[config.mk]
export PLATFORM = asap7
export DESIGN_NAME = msg_arbiter
export DESIGN_NICKNAME = d
export VERILOG_FILES = /design/src/rtl/msg_arbiter.sv
export SDC_FILE = /design/constraint.sdc
export NUM_CORES = 1
export LEC_CHECK = 0
export BUFFER_PORTS_ARGS = -buffer_cell BUFx2_ASAP7_75t_R
export CAP_MARGIN = 15
export CELL_PAD_IN_SITES_DETAIL_PLACEMENT = 1
export CELL_PAD_IN_SITES_GLOBAL_PLACEMENT = 1
export CORE_ASPECT_RATIO = 0.8
export CORE_MARGIN = 1.2
export CORE_UTILIZATION = 35
export CORNER = BC
export DETAILED_ROUTE_END_ITERATION = 12
export PLACE_DENSITY = 0.86
export SYNTH_ARGS = -nofsm -noshare
export SYNTH_HDL_FRONTEND = slang
export SYNTH_SLANG_ARGS = --single-unit
[constraint.sdc]
# times in ps, capacitances in fF
create_clock -name clock -period 420 [get_ports clock]
set_input_delay 42 -clock clock [delete_from_list [all_inputs] [get_ports clock]]
set_output_delay 42 -clock clock [all_outputs]
set_load 1 [all_outputs]
[src/rtl/msg_arbiter.sv]
// msg_arbiter: message-granular round-robin arbiter in front of a head/data/tail channel.
// Define MSG_ARB_TIMEOUT_EN to build the owner-stall counter and the abort pulse.
module msg_arbiter #(
  parameter int NUM_REQ  = 4,
  parameter int IDX_W    = 2,
  parameter int DATA_W   = 8,
  parameter int MAX_IDLE = 15
) (
  input  logic                      clock,
  input  logic                      reset,
  input  logic [NUM_REQ-1:0]        req_valid,
  input  logic [NUM_REQ-1:0]        req_head,
  input  logic [NUM_REQ-1:0]        req_tail,
  input  logic [NUM_REQ*DATA_W-1:0] req_data,
  output logic [NUM_REQ-1:0]        req_ready,
  output logic                      out_valid,
  output logic                      out_head,
  output logic                      out_tail,
  output logic [DATA_W-1:0]         out_data,
  input  logic                      out_ready,
  output logic [NUM_REQ-1:0]        grant,
  output logic                      msg_ip,
  output logic                      abort
);

  localparam logic [0:0] ARB_IDLE = 1'b0;
  localparam logic [0:0] ARB_BUSY = 1'b1;

  logic [0:0]       state;
  logic [IDX_W-1:0] owner;
  logic [IDX_W-1:0] last_owner;
  logic             started;
  logic [IDX_W-1:0] winner;
  logic [IDX_W-1:0] scan_idx;
  logic             win_found;
  logic             accept;

  if (NUM_REQ < 2 || NUM_REQ > 8 || (2 ** IDX_W) < NUM_REQ || MAX_IDLE < 1) begin : g_param_check
    $error("msg_arbiter: illegal NUM_REQ/IDX_W/MAX_IDLE combination");
  end

  // Round-robin search starting just past the previous owner; first eligible head wins.
  always_comb begin
    winner    = last_owner;
    win_found = 1'b0;
    scan_idx  = '0;
    for (int k = 1; k <= NUM_REQ; k++) begin
      scan_idx = IDX_W'((int'(last_owner) + k) % NUM_REQ);
      if (!win_found && req_valid[scan_idx] && req_head[scan_idx]) begin
        winner    = scan_idx;
        win_found = 1'b1;
      end
    end
  end

  // The abort cycle suppresses handshakes so no beat is half-accepted as the owner is dropped.
  always_comb begin
    out_valid = 1'b0;
    out_head  = 1'b0;
    out_tail  = 1'b0;
    out_data  = '0;
    req_ready = '0;
    if (state == ARB_BUSY) begin
      out_valid        = req_valid[owner] & ~abort;
      out_head         = req_head[owner];
      out_tail         = req_tail[owner];
      out_data         = req_data[owner*DATA_W +: DATA_W];
      req_ready[owner] = out_ready & ~abort;
    end
  end

  assign accept = out_valid & out_ready;

`ifdef MSG_ARB_TIMEOUT_EN
  localparam int CNT_W = $clog2(MAX_IDLE + 1);

  logic [CNT_W-1:0] stall_cnt;

  // Only owner-side stalls count; downstream backpressure never ages the grant.
  always_ff @(posedge clock) begin
    if (reset || state == ARB_IDLE || accept) begin
      stall_cnt <= '0;
    end else if (!req_valid[owner] && stall_cnt != CNT_W'(MAX_IDLE)) begin
      stall_cnt <= stall_cnt + 1'b1;
    end
  end

  assign abort = (state == ARB_BUSY) && (stall_cnt == CNT_W'(MAX_IDLE));
`else
  assign abort = 1'b0;
`endif

  always_ff @(posedge clock) begin
    if (reset) begin
      state      <= ARB_IDLE;
      owner      <= '0;
      last_owner <= IDX_W'(NUM_REQ - 1);
      grant      <= '0;
      msg_ip     <= 1'b0;
      started    <= 1'b0;
    end else begin
      case (state)
        ARB_IDLE: begin
          if (win_found) begin
            state <= ARB_BUSY;
            owner <= winner;
            grant <= NUM_REQ'(1) << winner;
          end
        end
        default: begin
          if (abort || (accept && out_tail)) begin
            state      <= ARB_IDLE;
            grant      <= '0;
            msg_ip     <= 1'b0;
            started    <= 1'b0;
            last_owner <= owner;
          end else if (accept && out_head && !started) begin
            started <= 1'b1;
            msg_ip  <= 1'b1;
          end
        end
      endcase
    end
  end

endmodule
==> impl_metrics.yaml, run 1 <==
sta:
  fmax_mhz: 3220
  setup_viol: 0
  slew_viol_final: 0
  grt_setup_unrepaired: "false"
  tightest_slew_ps: 166
  hold_viol_final: 0
  period_share: 0.740
  whs_ps: 22.1
  maxSlewHeadroom: 0.481
  fin_crit_ps: 311
  fin_tns_setup_ps: 0
  final.setup_skew_ps: 1.58
pwr:
  vdd_drop_max_mv: 1.92
  p_per_area_nw_per_um2: 7140
  p_leak_nw: 13.8
logic_synthesis:
  seq_area_frac_synth: 0.186
  yosys-top-cells-area: "DFFHQNx1 19%, AO21x1 12%, OA211x2 11%, AND2x2 10%, OR2x2 6.7%"
  synth.most_common_cell: "AO21x1"
  syn_area_um2: 15.7
  avgSynthCellArea_um2: 0.101
  ys_warn_count: 1
  synth.distinct_cells: 24
  synth_ff_type: "DFFHQNx1"
  yosysTopAreaCellShare: 0.186
  ys_async_sr_fraction: 0
  yosysTopAreaCell: "DFFHQNx1"
  synthesis.nets: 202
  synthCells: 155
  ys_top_cells_by_count: "21 x AO21x1, 19 x INVx1, 18 x AND2x2"
  ys_seq_elements: 10
placement:
  gp_congestion: 0.548
  placed_area_um2: 20.9
  dp_hpwl_um: 382
  io_buffers: 66
grt:
  grt_pass1_wl_um: 723
  grt_use_total: 0.0667
  grt_pass1_vias: 1548
  grt_max_degree: 33
  overflow: 0
setup_path:
  criticalPathCategory: "reg2out"
  required_ps: 378
  path_max_fanout: 32
  worst-endpoint-arrival_ps: 269
  end_kind: "output port"
  crit_path_start_kind: "flop"
floorplan:
  die_height_um: 8.39
  initial_utilization: 0.375
  core_um2: 41.9
  die_x_um: 9.89
  die_area_um2: 83.0
  rows: 21
  pin_count: 68
clocking:
  cts_setup_buffers: 0
  clockBufferDepth: 2
  clk_pin_slew_ps: 15
  htreeDepth: 1
  cts_tree: "built"
  ctsRootBufferMaster: "BUFx2"
  cts_made_buffers: 3
  clk_latency_ps: 30
  holdBufCountCts: 0
  cts_resized: 0
  cts_sinks: 10
route:
  wl_um: 456
  drtAntennaViolNets: 0
  avgViaCountPerCell: 6.16
  dr.first_iter.drc_count: 14
  post_drt_wl_per_cell_um: 1.77
  vias: 1584
  route.detailed.drc: 0
  firstDrtPassIters: 2
cells_and_area:
  multi_input_area_um2: 11.0
  fill_cells: 352
  ff_latch_area_um2: 2.92
  fin_util: 0.506
  layout.nets: 263
  finalInstanceArea_um2: 21.2
  drive_gt1_frac: 0.558
  diodes: 0
  syn_to_final_growth_pct: 35.0
outcome:
  status: "finished, final reports clean"
min_path:
  min_path_type: "in2reg"
job:
  maxCapViolations: 0
-- layout by cell type, fill, tap and decap left out, drive strengths merged --
cell type	netlist	final
NAND3	1	1
AOI21	2	2
TIELO	1	1
OR5	1	1
DFFHQN	10	10
OR2	12	12
NOR2	7	7
BUF	10	70
AO32	5	5
OR3	3	3
NOR3	1	1
OA21	2	2
OA211	15	15
AO21	23	23
AND4	2	2
INV	20	20
OAI21	2	2
NAND2	11	11
AND3	8	8
OAI22	1	1
AND2	18	18
-- routing by layer --
metal / GRT usage / vias to the layer above / wire length (um)
M2: 0.145 / 787 / 180
M3: 0.125 / 102 / 197
M6: 0 / 0 / 0
M1: - / 648 / -
M7: 0 / - / 0
M4: 0.0237 / 47 / 37
M5: 0.0352 / 0 / 40
-- logic make-up (layout without fill, tap and decap cells) --
logic type | Yosys count | in the layout | share of synthesized area
and+or+nand+nor | 64 | 64 | 0.369
other | 1 | 1 | 0.00278
AOI/OAI and AO/OA | 50 | 50 | 0.330
DFF | 10 | 10 | 0.186
buffers and inverters | 30 | 90 | 0.112
-- stage by stage --
stage	cells	worst slack, ps	power [mW]
after floorplan	155	206	0.104
after global placement	253	144	0.124
after detailed placement	253	140	0.124
after CTS	257	106	0.152
after global routing	257	92.8	0.158
final	257	109	0.152
-- flip-flops by register name, indices dropped and copies added, names as in the netlist --
register,count
grant,4
last_owner,2
owner,2
state,1
started,1
-- final timing paths --
| check | cells after the start | endpoint | slack (ps) | start |
|---|---|---|---|---|
| max | 5 | out_data[6] | 109 | owner[0] |
| min | 2 | state | 22 | reset |
| max reg2reg | 5 | last_owner[1] | 155 | owner[1] |
| min reg2reg | 2 | started | 53 | started |
-- worst max-delay path: stages, from the launching register on --
cell and delay [ps]:
DFFHQNx1 102, INVx2 50, AO21x1 28, OR2x2 16
OA211x2 25, BUFx2 15
-- cell type report --
| class | count | area share |
|---|---|---|
| multi-input combinational | 114 | 0.518 |
| timing repair buffer | 66 | 0.227 |
| sequential | 10 | 0.137 |
| tap | 42 | 0.0577 |
| inverter | 20 | 0.0419 |
| clock buffer | 4 | 0.0158 |
| tie | 1 | 0.00206 |
-- power breakdown --
| group | total (mW) | leakage (nW) | switching, mW | internal [mW] |
|---|---|---|---|---|
| Combinational | 0.0740 | 12.0 | 0.0305 | 0.0434 |
| Clock | 0.0288 | 0.217 | 0.0135 | 0.0153 |
| Sequential | 0.0488 | 1.55 | 0.00823 | 0.0405 |
Note: power is estimated with default switching activity, not from simulation.
==> run 2: changes to the inputs <==
--- a/config.mk
+++ b/config.mk
@@ -5,16 +5,17 @@
 export SDC_FILE = /design/constraint.sdc
 export NUM_CORES = 1
 export LEC_CHECK = 0
+export ABC_AREA = 1
 export BUFFER_PORTS_ARGS = -buffer_cell BUFx2_ASAP7_75t_R
 export CAP_MARGIN = 15
 export CELL_PAD_IN_SITES_DETAIL_PLACEMENT = 1
 export CELL_PAD_IN_SITES_GLOBAL_PLACEMENT = 1
 export CORE_ASPECT_RATIO = 0.8
 export CORE_MARGIN = 1.2
-export CORE_UTILIZATION = 35
+export CORE_UTILIZATION = 34
 export CORNER = BC
 export DETAILED_ROUTE_END_ITERATION = 12
-export PLACE_DENSITY = 0.86
+export PLACE_DENSITY = 0.8
 export SYNTH_ARGS = -nofsm -noshare
 export SYNTH_HDL_FRONTEND = slang
 export SYNTH_SLANG_ARGS = --single-unit
==> constraint.sdc (replaced) <==
# times in ps, capacitances in fF
create_clock -name clock -period 325 [get_ports clock]
set_input_delay 32.5 -clock clock [delete_from_list [all_inputs] [get_ports clock]]
set_output_delay 32.5 -clock clock [all_outputs]
set_load 1 [all_outputs]
==> impl_metrics.yaml, run 2 <==
sta:
  fin_tns_setup_ps: 0
  tightest_slew_ps: 83.2
  maxSlewHeadroom: 0.740
  fin_crit_ps: 240
  slew_viol_final: 0
  hold_viol_final: 0
  period_share: 0.739
  fin_ws_ps: 84.8
  fmax_mhz: 4160
  grt_setup_unrepaired: "false"
  final.setup_skew_ps: 1.56
  whs_ps: 17.2
  setup_viol: 0
route:
  dr.first_iter.drc_count: 37
  vias: 1650
  firstDrtPassIters: 2
  wl_um: 494
  route.detailed.drc: 0
  drtAntennaViolNets: 0
  avgViaCountPerCell: 6.23
  post_drt_wl_per_cell_um: 1.86
logic_synthesis:
  synth.most_common_cell: "NAND2x1"
  synthCells: 160
  ys_warn_count: 1
  syn_area_um2: 17.8
  synth_ff_type: "DFFHQNx1"
  yosysTopAreaCell: "DFFHQNx1"
  ys_top_cells_by_count: "22 x NAND2x1, 21 x AO22x1, 20 x AOI21x1"
  ys_async_sr_fraction: 0
  yosys-top-cells-area: "DFFHQNx1 16%, AO22x1 15%, AOI21x1 13%, NAND2x1 11%, OA21x2 5.7%"
  synth.distinct_cells: 26
  synthesis.nets: 207
  ys_seq_elements: 10
  avgSynthCellArea_um2: 0.111
  yosysTopAreaCellShare: 0.164
  seq_area_frac_synth: 0.164
setup_path:
  required_ps: 293
  end_kind: "output port"
  worst-endpoint-arrival_ps: 208
  criticalPathCategory: "reg2out"
  path_max_fanout: 12
  rrSetupSlack_ps: 94
  crit_path_start_kind: "flop"
job:
  maxCapViolations: 0
grt:
  grt_max_degree: 17
  overflow: 0
  grt_pass1_vias: 1570
  grt_use_total: 0.0644
  grt_pass1_wl_um: 780
placement:
  preCtsSetupSlack_ps: 93.0
  dp_hpwl_um: 425
  placed_area_um2: 23.0
  gp_congestion: 0.528
  placedCellCount: 261
  io_buffers: 66
cells_and_area:
  drive_gt1_frac: 0.434
  largest_register_ff_count: 4
  reg.largest.list: "grant: 4 flops, last_owner: 2 flops, owner: 2 flops"
  layout.nets: 267
  fin_util: 0.467
  diodes: 0
  final_cells: 265
  finalInstanceArea_um2: 23.4
  final_common_cell: "BUFx2"
  regMostFlops: "grant"
  layout_common_cells: "69 x BUFx2, 22 x NAND2x1, 21 x AO22x1"
  syn_to_final_growth_pct: 31.2
clocking:
  holdBufCountCts: 0
  cts_setup_buffers: 0
  htreeDepth: 1
  cts_resized: 0
  cts_tree: "built"
  ctsRootBufferMaster: "BUFx2"
  clockBufferDepth: 2
  clk_latency_ps: 29
  cts_sinks: 10
  clk_pin_slew_ps: 15
  cts_made_buffers: 3
floorplan:
  core_um2: 50.0
  die_x_um: 10.5
  die_area_um2: 93.1
  pin_count: 68
  initial_utilization: 0.356
  rows: 23
  die_height_um: 8.87
pwr:
  p_leak_nw: 13.5
  p_per_area_nw_per_um2: 11000
  vdd_drop_max_mv: 1.74
  p_total_uw: 257
min_path:
  min_path_type: "in2reg"
outcome:
  status: "finished, final reports clean"
[run 2: cell types whose count changed after synthesis, moves of 10 or more]
cell | before | now
AND2x2 | 18 | 5
AO21x1 | 21 | 7
AO22x1 | 0 | 21
AOI21x1 | 2 | 20
NAND2x1 | 11 | 22
OA211x2 | 15 | 0
OR2x2 | 12 | 2
[run 2: final timing paths]
path,cells past startpoint,endpoint,start
worst max-delay path,6,out_tail,owner[0]
worst min-delay path,2,grant[1],reset
worst max register to register,7,grant[3],last_owner[0]
worst min register to register,3,grant[1],grant[1]
[run 2: cell type report]
cell class                 instances  area, um^2
multi-input combinational        119        13.0
sequential                        10        2.92
tie                                1      0.0437
tap                               46        1.34
timing repair buffer              67        4.90
clock buffer                       4       0.335
fill                             391        26.6
inverter                          18       0.831
[run 2: critical path, cell delays in order, from the launching register on]
cell and delay [ps]:
DFFHQNx1 56, INVx2 16, NOR2x1 28, AO22x1 29
OR2x2 18, AND2x2 15, BUFx2 14
[run 2: kinds of logic after synthesis]
kind of cell	share of synthesized area
compound gates	0.450
simple gates	0.253
buf+inv	0.104
flops	0.164
xor+xnor	0.0270
other cells	0.00246
[run 2: layer usage]
metal / vias to the layer above / track usage / routed length [um]
M2: 834 / 0.144 / 191
M3: 100 / 0.120 / 203
M5: 0 / 0.0289 / 52
M1: 670 / - / -
M6: 0 / 0 / 0
M7: - / 0 / 0
M4: 46 / 0.0220 / 47
[run 2: report_power, final]
part	leakage, nW	total [mW]	switching (mW)	internal (mW)
Sequential	1.55	0.0653	0.00784	0.0575
Combinational	11.7	0.154	0.0815	0.0729
Clock	0.217	0.0368	0.0171	0.0198
Total	13.5	0.257	0.106	0.150
